**src/rtl/alu_arbiter_pkg.sv**
```systemverilog
// alu_arbiter_pkg: shared constants for the two-requester ALU arbiter.
//   - ALU control codes (ADD/SUB/MUL/AND/OR); codes 101-111 are unassigned
//     and pass through the arbiter unchanged.
//   - FSM state encodings IDLE/EXEC/RESP.
//   - is_mul(): selects the long EXEC hold for the multiplier path.
package alu_arbiter_pkg;

  localparam logic [2:0] OP_ADD = 3'b000;
  localparam logic [2:0] OP_SUB = 3'b001;
  localparam logic [2:0] OP_MUL = 3'b010;
  localparam logic [2:0] OP_AND = 3'b011;
  localparam logic [2:0] OP_OR  = 3'b100;

  localparam logic [1:0] ST_IDLE = 2'b00;
  localparam logic [1:0] ST_EXEC = 2'b01;
  localparam logic [1:0] ST_RESP = 2'b10;

  function automatic logic is_mul(input logic [2:0] op);
    return op == OP_MUL;
  endfunction

endpackage

```
**src/rtl/alu_arbiter_rr_grant2.sv**
```systemverilog
// rr_grant2: two-way grant selection for the ALU arbiter.
//   valid_i[1:0]  request valid per requester
//   last_grant_i  id of the requester granted most recently
//   grant_o[1:0]  one-hot (or zero) grant
// Default: round robin, the requester that did not win last time wins a tie.
// With ALU_ARB_FIXED_PRIO_EN defined, requester 0 always wins a tie and
// last_grant_i is ignored.
module rr_grant2 (
  input  logic [1:0] valid_i,
  input  logic       last_grant_i,
  output logic [1:0] grant_o
);

`ifdef ALU_ARB_FIXED_PRIO_EN
  logic unused_last_grant;
  assign unused_last_grant = last_grant_i;

  always_comb begin
    grant_o    = '0;
    grant_o[0] = valid_i[0];
    grant_o[1] = valid_i[1] && !valid_i[0];
  end
`else
  always_comb begin
    grant_o    = '0;
    grant_o[0] = valid_i[0] && (!valid_i[1] || last_grant_i);
    grant_o[1] = valid_i[1] && (!valid_i[0] || !last_grant_i);
  end
`endif

endmodule

```
**src/rtl/alu_arbiter.sv**
```systemverilog
// alu_arbiter: shares one external combinational ALU between two requesters.
//   clk_i, rst_i            clock, synchronous active-high reset
//   reqN_valid_i/ready_o    request handshake (ready only in IDLE, one at a time)
//   reqN_op_i/a_i/b_i       ALU control code and operands
//   rspN_valid_o            one-cycle result strobe
//   rspN_data_o/zero_o      result and zero flag, held until next capture
//   alu_data0_o/data1_o     operands to the ALU (zero while idle)
//   alu_ctrl_o              control code to the ALU (zero while idle)
//   alu_data_i/alu_zero_i   result and zero flag from the ALU
// Accepted ops are latched, driven to the ALU for 1 cycle (MUL_CYCLES for
// MUL), captured, and strobed back to the issuing requester the next cycle.
// Config macro: ALU_ARB_FIXED_PRIO_EN (requester 0 always wins a tie).
module alu_arbiter
  import alu_arbiter_pkg::*;
#(
  parameter int unsigned WIDTH      = 32,
  parameter int unsigned MUL_CYCLES = 3
) (
  input  logic             clk_i,
  input  logic             rst_i,
  input  logic             req0_valid_i,
  output logic             req0_ready_o,
  input  logic [2:0]       req0_op_i,
  input  logic [WIDTH-1:0] req0_a_i,
  input  logic [WIDTH-1:0] req0_b_i,
  output logic             rsp0_valid_o,
  output logic [WIDTH-1:0] rsp0_data_o,
  output logic             rsp0_zero_o,
  input  logic             req1_valid_i,
  output logic             req1_ready_o,
  input  logic [2:0]       req1_op_i,
  input  logic [WIDTH-1:0] req1_a_i,
  input  logic [WIDTH-1:0] req1_b_i,
  output logic             rsp1_valid_o,
  output logic [WIDTH-1:0] rsp1_data_o,
  output logic             rsp1_zero_o,
  output logic [WIDTH-1:0] alu_data0_o,
  output logic [WIDTH-1:0] alu_data1_o,
  output logic [2:0]       alu_ctrl_o,
  input  logic [WIDTH-1:0] alu_data_i,
  input  logic             alu_zero_i
);

  localparam int unsigned CW = $clog2(MUL_CYCLES + 1);

  logic [1:0]       state_q, state_d;
  logic             last_grant_q, last_grant_d;
  logic [2:0]       op_q, op_d;
  logic [WIDTH-1:0] a_q, a_d;
  logic [WIDTH-1:0] b_q, b_d;
  logic             id_q, id_d;
  logic [CW-1:0]    cnt_q, cnt_d;
  logic             rsp0_valid_q, rsp0_valid_d;
  logic             rsp1_valid_q, rsp1_valid_d;
  logic [WIDTH-1:0] rsp0_data_q, rsp0_data_d;
  logic [WIDTH-1:0] rsp1_data_q, rsp1_data_d;
  logic             rsp0_zero_q, rsp0_zero_d;
  logic             rsp1_zero_q, rsp1_zero_d;

  logic [1:0]       grant;

  rr_grant2 u_grant (
    .valid_i      ({req1_valid_i, req0_valid_i}),
    .last_grant_i (last_grant_q),
    .grant_o      (grant)
  );

  assign req0_ready_o = (state_q == ST_IDLE) && !rst_i && grant[0];
  assign req1_ready_o = (state_q == ST_IDLE) && !rst_i && grant[1];

  assign rsp0_valid_o = rsp0_valid_q;
  assign rsp1_valid_o = rsp1_valid_q;
  assign rsp0_data_o  = rsp0_data_q;
  assign rsp1_data_o  = rsp1_data_q;
  assign rsp0_zero_o  = rsp0_zero_q;
  assign rsp1_zero_o  = rsp1_zero_q;

  always_comb begin
    alu_data0_o = '0;
    alu_data1_o = '0;
    alu_ctrl_o  = '0;
    if (state_q == ST_EXEC) begin
      alu_data0_o = a_q;
      alu_data1_o = b_q;
      alu_ctrl_o  = op_q;
    end
  end

  // The response strobe is a registered pulse set on the capture cycle, so
  // it is high exactly for the single RESP cycle.
  always_comb begin
    state_d      = state_q;
    last_grant_d = last_grant_q;
    op_d         = op_q;
    a_d          = a_q;
    b_d          = b_q;
    id_d         = id_q;
    cnt_d        = cnt_q;
    rsp0_valid_d = 1'b0;
    rsp1_valid_d = 1'b0;
    rsp0_data_d  = rsp0_data_q;
    rsp1_data_d  = rsp1_data_q;
    rsp0_zero_d  = rsp0_zero_q;
    rsp1_zero_d  = rsp1_zero_q;

    case (state_q)
      ST_IDLE: begin
        if (req0_ready_o || req1_ready_o) begin
          id_d         = req1_ready_o;
          op_d         = req1_ready_o ? req1_op_i : req0_op_i;
          a_d          = req1_ready_o ? req1_a_i  : req0_a_i;
          b_d          = req1_ready_o ? req1_b_i  : req0_b_i;
          cnt_d        = is_mul(op_d) ? CW'(MUL_CYCLES) : CW'(1);
          last_grant_d = req1_ready_o;
          state_d      = ST_EXEC;
        end
      end
      ST_EXEC: begin
        cnt_d = cnt_q - CW'(1);
        if (cnt_q == CW'(1)) begin
          if (id_q) begin
            rsp1_valid_d = 1'b1;
            rsp1_data_d  = alu_data_i;
            rsp1_zero_d  = alu_zero_i;
          end else begin
            rsp0_valid_d = 1'b1;
            rsp0_data_d  = alu_data_i;
            rsp0_zero_d  = alu_zero_i;
          end
          state_d = ST_RESP;
        end
      end
      ST_RESP: begin
        state_d = ST_IDLE;
      end
      default: begin
        state_d = ST_IDLE;
      end
    endcase
  end

  always_ff @(posedge clk_i) begin
    if (rst_i) begin
      state_q      <= ST_IDLE;
      last_grant_q <= 1'b1;
      op_q         <= '0;
      a_q          <= '0;
      b_q          <= '0;
      id_q         <= 1'b0;
      cnt_q        <= '0;
      rsp0_valid_q <= 1'b0;
      rsp1_valid_q <= 1'b0;
      rsp0_data_q  <= '0;
      rsp1_data_q  <= '0;
      rsp0_zero_q  <= 1'b0;
      rsp1_zero_q  <= 1'b0;
    end else begin
      state_q      <= state_d;
      last_grant_q <= last_grant_d;
      op_q         <= op_d;
      a_q          <= a_d;
      b_q          <= b_d;
      id_q         <= id_d;
      cnt_q        <= cnt_d;
      rsp0_valid_q <= rsp0_valid_d;
      rsp1_valid_q <= rsp1_valid_d;
      rsp0_data_q  <= rsp0_data_d;
      rsp1_data_q  <= rsp1_data_d;
      rsp0_zero_q  <= rsp0_zero_d;
      rsp1_zero_q  <= rsp1_zero_d;
    end
  end

endmodule
```
**config.mk**
```make
export PLATFORM = asap7
export DESIGN_NAME = alu_arbiter
export DESIGN_NICKNAME = d
export VERILOG_FILES = /design/src/rtl/alu_arbiter_pkg.sv /design/src/rtl/alu_arbiter_rr_grant2.sv /design/src/rtl/alu_arbiter.sv
export SDC_FILE = /design/constraint.sdc
export NUM_CORES = 1
export LEC_CHECK = 0
export BUFFER_PORTS_ARGS = -buffer_cell BUFx2_ASAP7_75t_R
export CORE_MARGIN = 1.2
export CORE_UTILIZATION = 50
export CORNER = TC
export DETAILED_ROUTE_END_ITERATION = 12
export MAX_ROUTING_LAYER = M5
export PLACE_DENSITY = 0.82
export SLEW_MARGIN = 5
export SYNTH_ARGS = -nofsm -noshare
export SYNTH_HDL_FRONTEND = slang
export SYNTH_SLANG_ARGS = --single-unit
```
**constraint.sdc**
```tcl
# times in ps, capacitances in fF
create_clock -name clk_i -period 390 [get_ports clk_i]
set_clock_uncertainty 15 [all_clocks]
set_input_delay 97.5 -clock clk_i [delete_from_list [all_inputs] [get_ports clk_i]]
set_output_delay 97.5 -clock clk_i [all_outputs]
set_load 0.5 [all_outputs]
```
-- Word-level counts from Yosys, hierarchy flattened
Cells that the tools add are included.
- register bits: 141
- bits of input ports: 171
- output and inout port bits: 137
- logic and storage cells: 56
- $add $sub $neg: 1
- equality and inequality tests: 5
- muxes and demuxes: 14
- bitwise operators: 3
- reduce and logical (&&, ||, !) cells: 20
- operators with widths (kind ; count):
    $mux 32 ; 4
    $mux 2 ; 4
    $pmux 2 s2 ; 2
    $mux 3 ; 2
    $reduce_and 2->1 ; 3
    $reduce_and 3->1 ; 2
    $logic_and 1x1->1 ; 5
    $eq 2x1->1 const B ; 2
    $logic_not 1->1 ; 4
    $ne 2x1->1 const B ; 2
    $eq 3x2->1 const B ; 1
    $logic_or 1x1->1 ; 3
    $not 1->1 ; 3
    $reduce_or 3->1 ; 1
    $logic_not 2->1 ; 1
    $mux 1 ; 2
    $reduce_bool 2->1 ; 1
    $sub 2x1->2 const B ; 1

-- Depth between registers and ports, before layout
Gate-level depths: netlist of the first run.
- depth in word-level cells: 9
- mapped depth: 7
- gate-level depth less buffers: 5

-- Cells and area by module
A second synthesis of the first run with hierarchy kept.
- cell total of the unflattened synthesis: 790
- area total of the unflattened synthesis: 98.911 um^2
- modules (own cells, without submodules) (module ; instances ; cells an instance ; area each (um^2) ; seq. area each (um^2)):
    alu_arbiter ; 1 ; 787 ; 98.634 ; 41.116
    rr_grant2 ; 1 ; 3 ; 0.277 ; 0.000

-- Least setup slack after synthesis of the first run
No wires, ideal clock.
- kind: input port to output port
- from: input port rst_i
- to: output port req1_ready_o
- data arrival time: 208.1 ps
- path slack: 69.4 ps
- stages: 5
- buffers on the path: 1
- cells stage by stage: INVx2 AND3x1 NAND2x1 BUFx2 INVx2
- cells in the longest elaborated chain, start to end: 3
- ends and longest elaborated chain (item ; RTL line ; source):
    start: declaration ; alu_arbiter.sv:20 ; input logic rst_i,
    $logic_not 1->1 ; alu_arbiter.sv:69 ; assign req1_ready_o = (state_q == ST_IDLE) && !rst_i && grant[1];
    $logic_and 1x1->1 (2 in series) ; alu_arbiter.sv:69 ;
    end: declaration ; alu_arbiter.sv:30 ; output logic req1_ready_o,
No other way between the ends.

-- Worst setup path after layout of the first run
- from: register state_q[0]
- to: output port alu_data1_o[9]
- cells in the longest elaborated chain, start to end: 2
- ends and longest elaborated chain (item ; RTL line ; source):
    start: declaration ; alu_arbiter.sv:46 ; logic [1:0] state_q, state_d;
    start signal: assignment ; alu_arbiter.sv:158 ; state_q <= state_d;
    $eq 2x1->1 ; alu_arbiter.sv:82 ; if (state_q == ST_EXEC) begin
    $mux 32 ; alu_arbiter.sv:82 ;
    end: declaration ; alu_arbiter.sv:38 ; output logic [WIDTH-1:0] alu_data1_o,
No other way between the ends.

==> flow_metrics.py, run 1 <==
metrics = {
    "run_status": {
        "status": "complete, but fails checks",
        "violations": "negative setup slack",
    },
    "yosys": {
        "synth-seq-cells": 141,
        "postSynthCellCount": 726,
        "ys.flop_type": "DFFHQNx1",
        "netlist_top_cells_area": "DFFHQNx1 (42%), OA211x2 (16%), NOR2x1 (12%)",
        "yosys.area.top_type": "DFFHQNx1",
        "synthAdderAreaFrac_pct": 0,
        "synthesis.area_um2": 97.6,
        "synth_comb_area_leader": "compound AO/OA/AOI/OAI gates",
        "ys_seq_area_share_pct": 42.1,
        "synth-simple-area-share_pct": 20.3,
        "avgSynthCellArea_um2": 0.134,
        "ys_warn_count": 1,
        "async_reset_ff_share_pct": 0,
        "ys_types": 22,
        "syn_nets": 897,
        "synth_compound_area_share_pct": 26.7,
        "synth_xor_area_share_pct": 0.164,
        "synth_top_area_share_pct": 42.1,
    },
    "power_and_ir_drop": {
        "power_frac_seq_pct": 43.7,
        "p_switching_w": 0.000301,
        "power.density_nw_per_um2": 9200,
        "internal-power_w": 0.000845,
        "sw_frac_of_total_pct": 26.3,
        "clockPowerShare_pct": 37.8,
        "finalPower_w": 0.00115,
        "power_leakage_nw": 116,
        "power_frac_comb_pct": 18.5,
        "ir_worst_vdd_mv": 3.36,
    },
    "timing": {
        "hold_viol": 0,
        "tns_ps": -1.01,
        "fmax_mhz": 2560,
        "worst_slew_pin_slew_ps": 180,
        "rsz0062_at_grt": "true",
        "min_period_ps": 391,
        "max-slew-margin-rel_pct": 43.9,
        "fin_crit_sh_pct": 100,
        "slew_violations": 0,
        "setup_viol": 1,
        "setup_slack_ps": -1.01,
    },
    "placed_design": {
        "post-dp-hpwl_um": 1770,
        "post-place-ws_ps": 35.5,
        "dp.cells": 1078,
        "gp_congestion": 0.609,
        "placed_area_um2": 118,
        "portBuffers": 307,
    },
    "drt": {
        "wl_per_cell_um": 2.25,
        "wl_m2_um": 869,
        "drc": 0,
        "route.m4.wl_um": 320,
        "dr.pass1.iters": 4,
        "num_vias": 7965,
        "antenna_left": 0,
        "totalWireLength_um": 2500,
        "wl_m3_um": 1070,
        "drtIter0Drc": 364,
        "via_per_inst": 7.16,
    },
    "clocking": {
        "clock_latency_ps": 82,
        "clockRootBuffer": "BUFx4",
        "cts_max_level": 4,
        "cts_buffers": 17,
        "clk_pin_slew_ps": 15,
        "cts_tree": "done",
        "clock_path_buffers": 2,
        "clkSinkCount": 141,
    },
    "die": {
        "die_h_um": 16.4,
        "fp.dieW_um": 16.4,
        "initial_core_util_pct": 51.1,
        "io_pins": 308,
        "core_um2": 191,
        "die_area_um2": 268,
        "rows": 51,
    },
    "global_routing": {
        "grt_pass1_vias": 7400,
        "grt_pass1_wl_um": 3730,
        "grt_overflow_total": 0,
        "grtUsageTotal_pct": 14.1,
        "grt_max_degree": 137,
    },
    "worst_setup_path": {
        "cp-start-kind": "flop",
        "worstPathMaxFanout": 22,
        "cp.required_ps": 278,
        "cp.arrival_ps": 279,
        "crit_type": "reg2out",
        "cp-end-kind": "output port",
        "r2r_cells": 7,
    },
    "cells_and_area": {
        "fin_cells": 1112,
        "nets": 1169,
        "areaGrowthSynthToFinish_pct": 27.7,
        "drive_gt1_share_pct": 49.8,
        "num-fill-cells": 981,
        "diodes": 0,
        "multi_input_comb_area_um2": 46.1,
        "regArea_um2": 41.1,
        "fin_area_um2": 125,
    },
    "min_path": {
        "min_path_type": "in2reg",
        "hold_depth": 2,
    },
    "job": {
        "drv_cap": 0,
    },
}
## critical path: stages, from the launching register on
cell and delay, ps:
DFFHQNx1 58, INVx2 21, NAND2x2 33, BUFx12f 30, NOR2x1 18, BUFx2 22
## state kept, by name, indices dropped and copies added, names as in the netlist
name / flops
rsp0_zero_o: 1
rsp0_valid_o: 1
last_grant_q: 1
a_q: 32
rsp1_zero_o: 1
rsp1_valid_o: 1
state_q: 2
op_q: 3
cnt_q: 2
rsp0_data_o: 32
rsp1_data_o: 32
b_q: 32
id_q: 1
## per-layer routing
metal	GRT usage, %	part of all wire (%)
M3	19.2	43
M6	-	0
M7	-	0
M4	5.38	13
M5	6.20	9.7
M2	22.9	35
## synthesized netlist by cell type (2+ instances only)
cell type  count
OA21x2         4
BUFx6f         2
AOI211x1       2
AND4x1         2
OR3x1          5
DFFHQNx1     141
AND3x1         5
AO221x1       64
INVx2          3
BUFx12f        7
AO21x1         3
BUFx2         59
NAND2x1       76
NOR2x1       131
BUFx3          4
INVx1         78
OA211x2      135
## cells by family after synthesis
group	count (synthesis)
buffers and inverters	153
xor gates and xnor gates	1
DFF	141
and+or+nand+nor	223
AOI/OAI and AO/OA	208
## worst paths after layout
kind,startpoint,slack [ps],endpoint
max,state_q[0],-1,alu_data1_o[9]
min,rst_i,20,op_q[2]
max reg2reg,state_q[0],69,rsp0_data_o[13]
min reg2reg,id_q,56,rsp0_valid_o
## power by group through the flow
stage / clock (W) / combinational, W / sequential (W)
after floorplan: 0 / 0.000152 / 0.000512
after global placement: 0 / 0.000205 / 0.000515
after detailed placement: 0 / 0.000207 / 0.000515
after CTS: 0.000437 / 0.000211 / 0.000501
after global routing: 0.000449 / 0.000223 / 0.000502
final: 0.000433 / 0.000212 / 0.000501
## area by class of cell
type	count	share of cell area, %
Clock buffer	22	3.61
Multi-Input combinational cell	432	37.0
Timing Repair Buffer	325	20.1
Inverter	81	2.88
Clock inverter	9	1.02
Sequential cell	141	33.0
Tap cell	102	2.39
## metrics by stage
step                hold slack, ps  utilization [%]
finish                        19.5             65.2
floorplan                     50.3                -
detailed placement            55.0             61.8
CTS                           16.5             65.0
global route                  15.8             65.2
global placement              56.3             61.8
## cell usage in the layout, fill, tap and decap left out, types with 4 or more instances in the layout
| cell | count |
|---|---|
| AO221x1 | 64 |
| NAND2x1 | 76 |
| INVx1 | 78 |
| OA21x2 | 4 |
| BUFx3 | 16 |
| BUFx6f | 8 |
| BUFx10 | 20 |
| BUFx2 | 299 |
| NOR2x1 | 131 |
| OA211x2 | 135 |
| INVx5 | 4 |
| OR3x1 | 5 |
| DFFHQNx1 | 141 |
| AND3x1 | 4 |
## repair_timing
action	4_1_cts	5_1_grt
gates resized for setup	3	13
hold buffers	0	0
endpoints found under the hold margin	0	0
setup buffers	3	0
pin swaps	1	1
setup endpoints to repair	59	52
Note: power is estimated with default switching activity, not from simulation.
==> run 2, diff against run 1 <==
==> constraint.sdc (replaced) <==
# times in ps, capacitances in fF
create_clock -name clk_i -period 390 [get_ports clk_i]
set_clock_uncertainty 15 [all_clocks]
set_input_delay 39 -clock clk_i [delete_from_list [all_inputs] [get_ports clk_i]]
set_output_delay 39 -clock clk_i [all_outputs]
set_load 0.5 [all_outputs]
==> flow_metrics.py, run 2 (synthesis gave the netlist of run 1 again) <==
metrics = {
    "die": {
        "die_area_um2": 268,
        "core_um2": 191,
        "fp.dieW_um": 16.4,
        "initial_core_util_pct": 51.1,
        "io_pins": 308,
        "die_h_um": 16.4,
        "rows": 51,
    },
    "min_path": {
        "min_path_type": "in2reg",
        "min_from": "req0_op_i[2]",
    },
    "timing": {
        "worst_slew_pin_slew_ps": 170,
        "max-slew-margin-rel_pct": 47.0,
        "fin_crit_sh_pct": 104,
        "fmax_mhz": 2460,
        "min_period_ps": 406,
        "slew_violations": 0,
        "setup_slack_ps": -16.4,
        "setup_viol": 20,
        "hold-worst-slack_ps": 4.79,
        "hold_viol": 0,
    },
    "drt": {
        "totalWireLength_um": 2900,
        "wl_m2_um": 875,
        "drtIter0Drc": 350,
        "via_per_inst": 6.75,
        "wl_per_cell_um": 2.10,
        "routed.top_layer": "M5",
        "antenna_left": 0,
        "wl_m3_um": 1370,
        "drc": 0,
        "num_vias": 9311,
        "route.m4.wl_um": 411,
        "dr.pass1.iters": 6,
    },
    "cells_and_area": {
        "fin_util_pct": 75.1,
        "areaGrowthSynthToFinish_pct": 47.0,
        "final_common_cell": "BUFx2",
        "drive_gt1_share_pct": 60.3,
        "mostFrequentLayoutCells": "BUFx2 (579), DFFHQNx1 (140), OA211x2 (135), NOR2x1 (131), INVx1 (78)",
        "num-fill-cells": 840,
        "nets": 1436,
        "diodes": 0,
    },
    "clocking": {
        "cts_max_level": 4,
        "clk_pin_slew_ps": 17,
        "clock_path_buffers": 2,
        "clockRootBuffer": "BUFx4",
        "clkSinkCount": 141,
        "clock_latency_ps": 85,
        "cts_tree": "done",
        "cts_buffers": 17,
    },
    "global_routing": {
        "grtUsageTotal_pct": 16.0,
        "grt_pass1_wl_um": 4260,
        "grt_overflow_total": 0,
        "grt_pass1_vias": 8615,
        "grt_max_degree": 71,
    },
    "run_status": {
        "status": "complete, but fails checks",
        "violations": "negative setup slack",
    },
    "worst_setup_path": {
        "cp-start-kind": "flop",
        "crit_type": "reg2out",
        "r2r_cells": 7,
        "worstPathMaxFanout": 66,
        "cp-end-kind": "output port",
        "reg2reg_setup_slack_ps": 51,
        "cp.required_ps": 336,
        "crit_start": "state_q[1]",
        "cp.arrival_ps": 352,
        "crit-reg2reg-launch": "last_grant_q",
        "endpoint": "alu_data0_o[28]",
        "r2r-end": "b_q[29]",
    },
    "power_and_ir_drop": {
        "power_leakage_nw": 135,
        "ir_worst_vdd_mv": 3.30,
        "power.density_nw_per_um2": 8180,
    },
    "placed_design": {
        "post-dp-hpwl_um": 1760,
        "gp_congestion": 0.607,
        "portBuffers": 307,
    },
    "job": {
        "drv_cap": 0,
    },
}
run 2: cell count changes in the layout (fill, tap and decap cells not counted), sizes merged:
cell,change
INV,+1
BUF,+265
CKINVDC,+2
run 2: worst min-delay path by stage:
| stage | endpoint | cells after the start |
|---|---|---|
| 6_report | op_q[2] | 5 |
| 5_1_grt | rsp0_data_o[30] | 4 |
| 4_1_cts | rsp0_data_o[28] | 2 |
| 3_5_place_dp | op_q[2] | 2 |
| 3_3_place_gp | op_q[0] | 2 |
| 2_1_floorplan | op_q[0] | 1 |
run 2: what timing repair did:
item / CTS / global route
setup buffers: 0 / 1
setup endpoints to repair: 0 / 47
hold buffers: 223 / 48
hold endpoints to repair: 135 / 37
resized for setup: 0 / 3
run 2: through the flow:
| step | instance area, um2 | power, W | setup TNS (ps) | cells | worst slack [ps] |
|---|---|---|---|---|---|
| 2_1_floorplan | 97.6 | 0.000664 | 0 | 726 | 114 |
| 3_3_place_gp | 118 | 0.000717 | 0 | 1076 | 69.8 |
| 3_5_place_dp | 118 | 0.000719 | 0 | 1076 | 68.9 |
| 4_1_cts | 140 | 0.00116 | 0 | 1331 | 10.4 |
| 5_1_grt | 143 | 0.00120 | -318 | 1380 | -24.7 |
| 6_report | 143 | 0.00117 | -72.0 | 1380 | -16.4 |
run 2: critical path: stages (launching register included):
cell and delay (ps):
DFFHQNx2 77, NAND2x2 35, BUFx16f 36, NOR2x1 36, BUFx2 29
run 2: routing by layer:
metal  global-route usage (%)  vias up
M1                          -     3607
M5                       6.20        0
M7                          -        -
M3                       24.4      893
M4                       5.37      205
M6                          -        0
M2                       24.5     4606
run 2: layout make-up:
class / instances / area (um2) / area share (%)
multi-input combinational: 432 / 46.1 / 32.1
clock inverter: 12 / 2.08 / 1.45
sequential: 141 / 41.1 / 28.7
timing repair buffer: 592 / 43.8 / 30.6
inverter: 81 / 3.59 / 2.50
tap: 102 / 2.97 / 2.07
clock buffer: 20 / 3.76 / 2.62
run 2: power by group:
part           switching [W]  internal (W)
Combinational       0.000111      0.000151
Clock               0.000194      0.000216
Sequential         0.0000248      0.000476
==> run 3, diff against run 2 <==
- CORE_UTILIZATION: 50 -> 30
- CTS_BUF_LIST: default -> BUFx2_ASAP7_75t_R BUFx4_ASAP7_75t_R BUFx8_ASAP7_75t_R
- PLACE_DENSITY: 0.82 -> default
- TNS_END_PERCENT: default -> 50
==> flow_metrics.py, run 3 (synthesis gave the netlist of run 1 again) <==
metrics = {
    "run_status": {
        "status": "complete, but fails checks",
        "violations": "negative setup slack",
    },
    "global_routing": {
        "grt_pass1_vias": 8563,
        "grt_max_degree": 138,
        "grt_overflow_total": 0,
        "grt_pass1_wl_um": 4310,
        "grtUsageTotal_pct": 10.4,
    },
    "drt": {
        "drtIter0Drc": 293,
        "wl_per_cell_um": 2.04,
        "via_per_inst": 6.52,
        "drc": 0,
        "route.m4.wl_um": 349,
        "dr.pass1.iters": 5,
        "antenna_left": 0,
        "wl_m2_um": 975,
        "wl_m3_um": 1310,
        "totalWireLength_um": 2870,
        "num_vias": 9163,
    },
    "timing": {
        "fmax_mhz": 2540,
        "hold_viol": 0,
        "slew_violations": 0,
        "tns_ps": -7.17,
        "worst_slew_pin_slew_ps": 241,
        "setup_slack_ps": -4.13,
        "max-slew-margin-rel_pct": 24.7,
        "fin_crit_sh_pct": 101,
        "setup_viol": 3,
        "rsz0062_at_grt": "false",
        "min_period_ps": 394,
    },
    "power_and_ir_drop": {
        "power_leakage_nw": 134,
        "ir_worst_vdd_mv": 2.95,
        "power.density_nw_per_um2": 7790,
    },
    "clocking": {
        "cts_buffers": 17,
        "clockRootBuffer": "BUFx4",
        "clock_latency_ps": 79,
        "clk_pin_slew_ps": 19,
        "clkSinkCount": 141,
        "cts_max_level": 4,
        "clock_path_buffers": 2,
        "cts_tree": "done",
    },
    "worst_setup_path": {
        "cp_top_family": "flip-flops",
        "crit-reg2reg-launch": "last_grant_q",
        "cp.required_ps": 336,
        "r2r_cells": 7,
        "crit_start": "state_q[1]",
        "crit_path_cell_trace": "NAND2x2 > BUFx12f > NOR2x1 > BUFx2",
        "cp.arrival_ps": 340,
        "cp-start-kind": "flop",
        "critPathSlowestCell": "DFFHQNx1",
        "endpoint": "alu_data1_o[19]",
        "critPathBufInv": 2,
        "worstPathMaxFanout": 69,
        "cp-end-kind": "output port",
        "crit_cells": 4,
        "reg2reg_setup_slack_ps": 28,
        "r2r-end": "a_q[26]",
        "max_stage_delay_ps": 77,
        "crit_type": "reg2out",
    },
    "placed_design": {
        "post-dp-hpwl_um": 1880,
        "portBuffers": 307,
        "gp_congestion": 0.595,
        "placed_area_um2": 119,
    },
    "cells_and_area": {
        "final_common_cell": "BUFx2",
        "fin_area_um2": 143,
        "mostFrequentLayoutCells": "BUFx2 (574), DFFHQNx1 (141), OA211x2 (135), NOR2x1 (130), INVx1 (78)",
        "areaGrowthSynthToFinish_pct": 46.7,
        "diodes": 0,
        "num-fill-cells": 1606,
        "nets": 1432,
        "drive_gt1_share_pct": 60.2,
    },
    "die": {
        "io_pins": 308,
        "core_um2": 320,
        "initial_core_util_pct": 30.4,
        "rows": 66,
        "die_area_um2": 418,
        "fp.dieW_um": 20.4,
        "die_h_um": 20.4,
    },
    "min_path": {
        "min_from": "req1_op_i[2]",
        "min_path_type": "in2reg",
    },
    "job": {
        "drv_cap": 0,
    },
}
[run 3: per-stage QoR]
stage          total power [W]  setup WS (ps)  std cells  hold slack (ps)  utilization, %
6_report               0.00112          -4.13       1405             6.24            44.7
5_1_grt                0.00115           1.57       1405             3.82            44.7
4_1_cts                0.00111           3.39       1366            -25.4            43.7
3_5_place_dp          0.000722           86.0       1106             46.9            37.1
3_3_place_gp          0.000721           87.7       1106             46.3            37.1
2_1_floorplan         0.000664            114        726             19.7               -
[run 3: layout make-up]
class / count / area (um2) / share of cell area, %
Clock buffer: 19 / 3.25 / 2.27
Timing Repair Buffer: 588 / 43.9 / 30.7
Clock inverter: 12 / 1.28 / 0.896
Multi-Input combinational cell: 432 / 46.1 / 32.2
Sequential cell: 141 / 41.1 / 28.7
Inverter: 81 / 3.59 / 2.51
Tap cell: 132 / 3.85 / 2.69
[run 3: power by group]
part / internal, W / switching (W)
Combinational: 0.000152 / 0.000109
Sequential: 0.000475 / 0.0000242
Clock: 0.000175 / 0.000180
Total: 0.000802 / 0.000313
[run 3: tightest hold or removal path, stage by stage]
cell	delay, ps
BUFx2	15
BUFx2	17
INVx1	11
AOI211x1	15
BUFx2	18
[run 3: what timing repair did]
item                                    CTS  global route
resized for setup                         0             4
hold buffers                            229            38
setup buffers                             0             1
endpoints found under the setup margin    0            56
hold endpoints to repair                135            35
[run 3: worst min-delay path by stage]
stage                      end  slack [ps]  cells past startpoint
4_1_cts         rsp0_data_o[7]         -25                      2
6_report               op_q[2]           6                      5
3_5_place_dp           op_q[2]          47                      2
3_3_place_gp           op_q[0]          46                      2
2_1_floorplan          op_q[0]          20                      1
5_1_grt        rsp0_data_o[30]           4                      4
[run 3: metal layers]
| metal | global-route usage, % | share of wire, % | vias to the layer above |
|---|---|---|---|
| M7 | - | 0 | - |
| M6 | - | 0 | 0 |
| M5 | 4.30 | 8.1 | 0 |
| M4 | 3.67 | 12 | 237 |
| M3 | 14.8 | 46 | 723 |
| M2 | 16.7 | 34 | 4605 |
| M1 | - | - | 3598 |
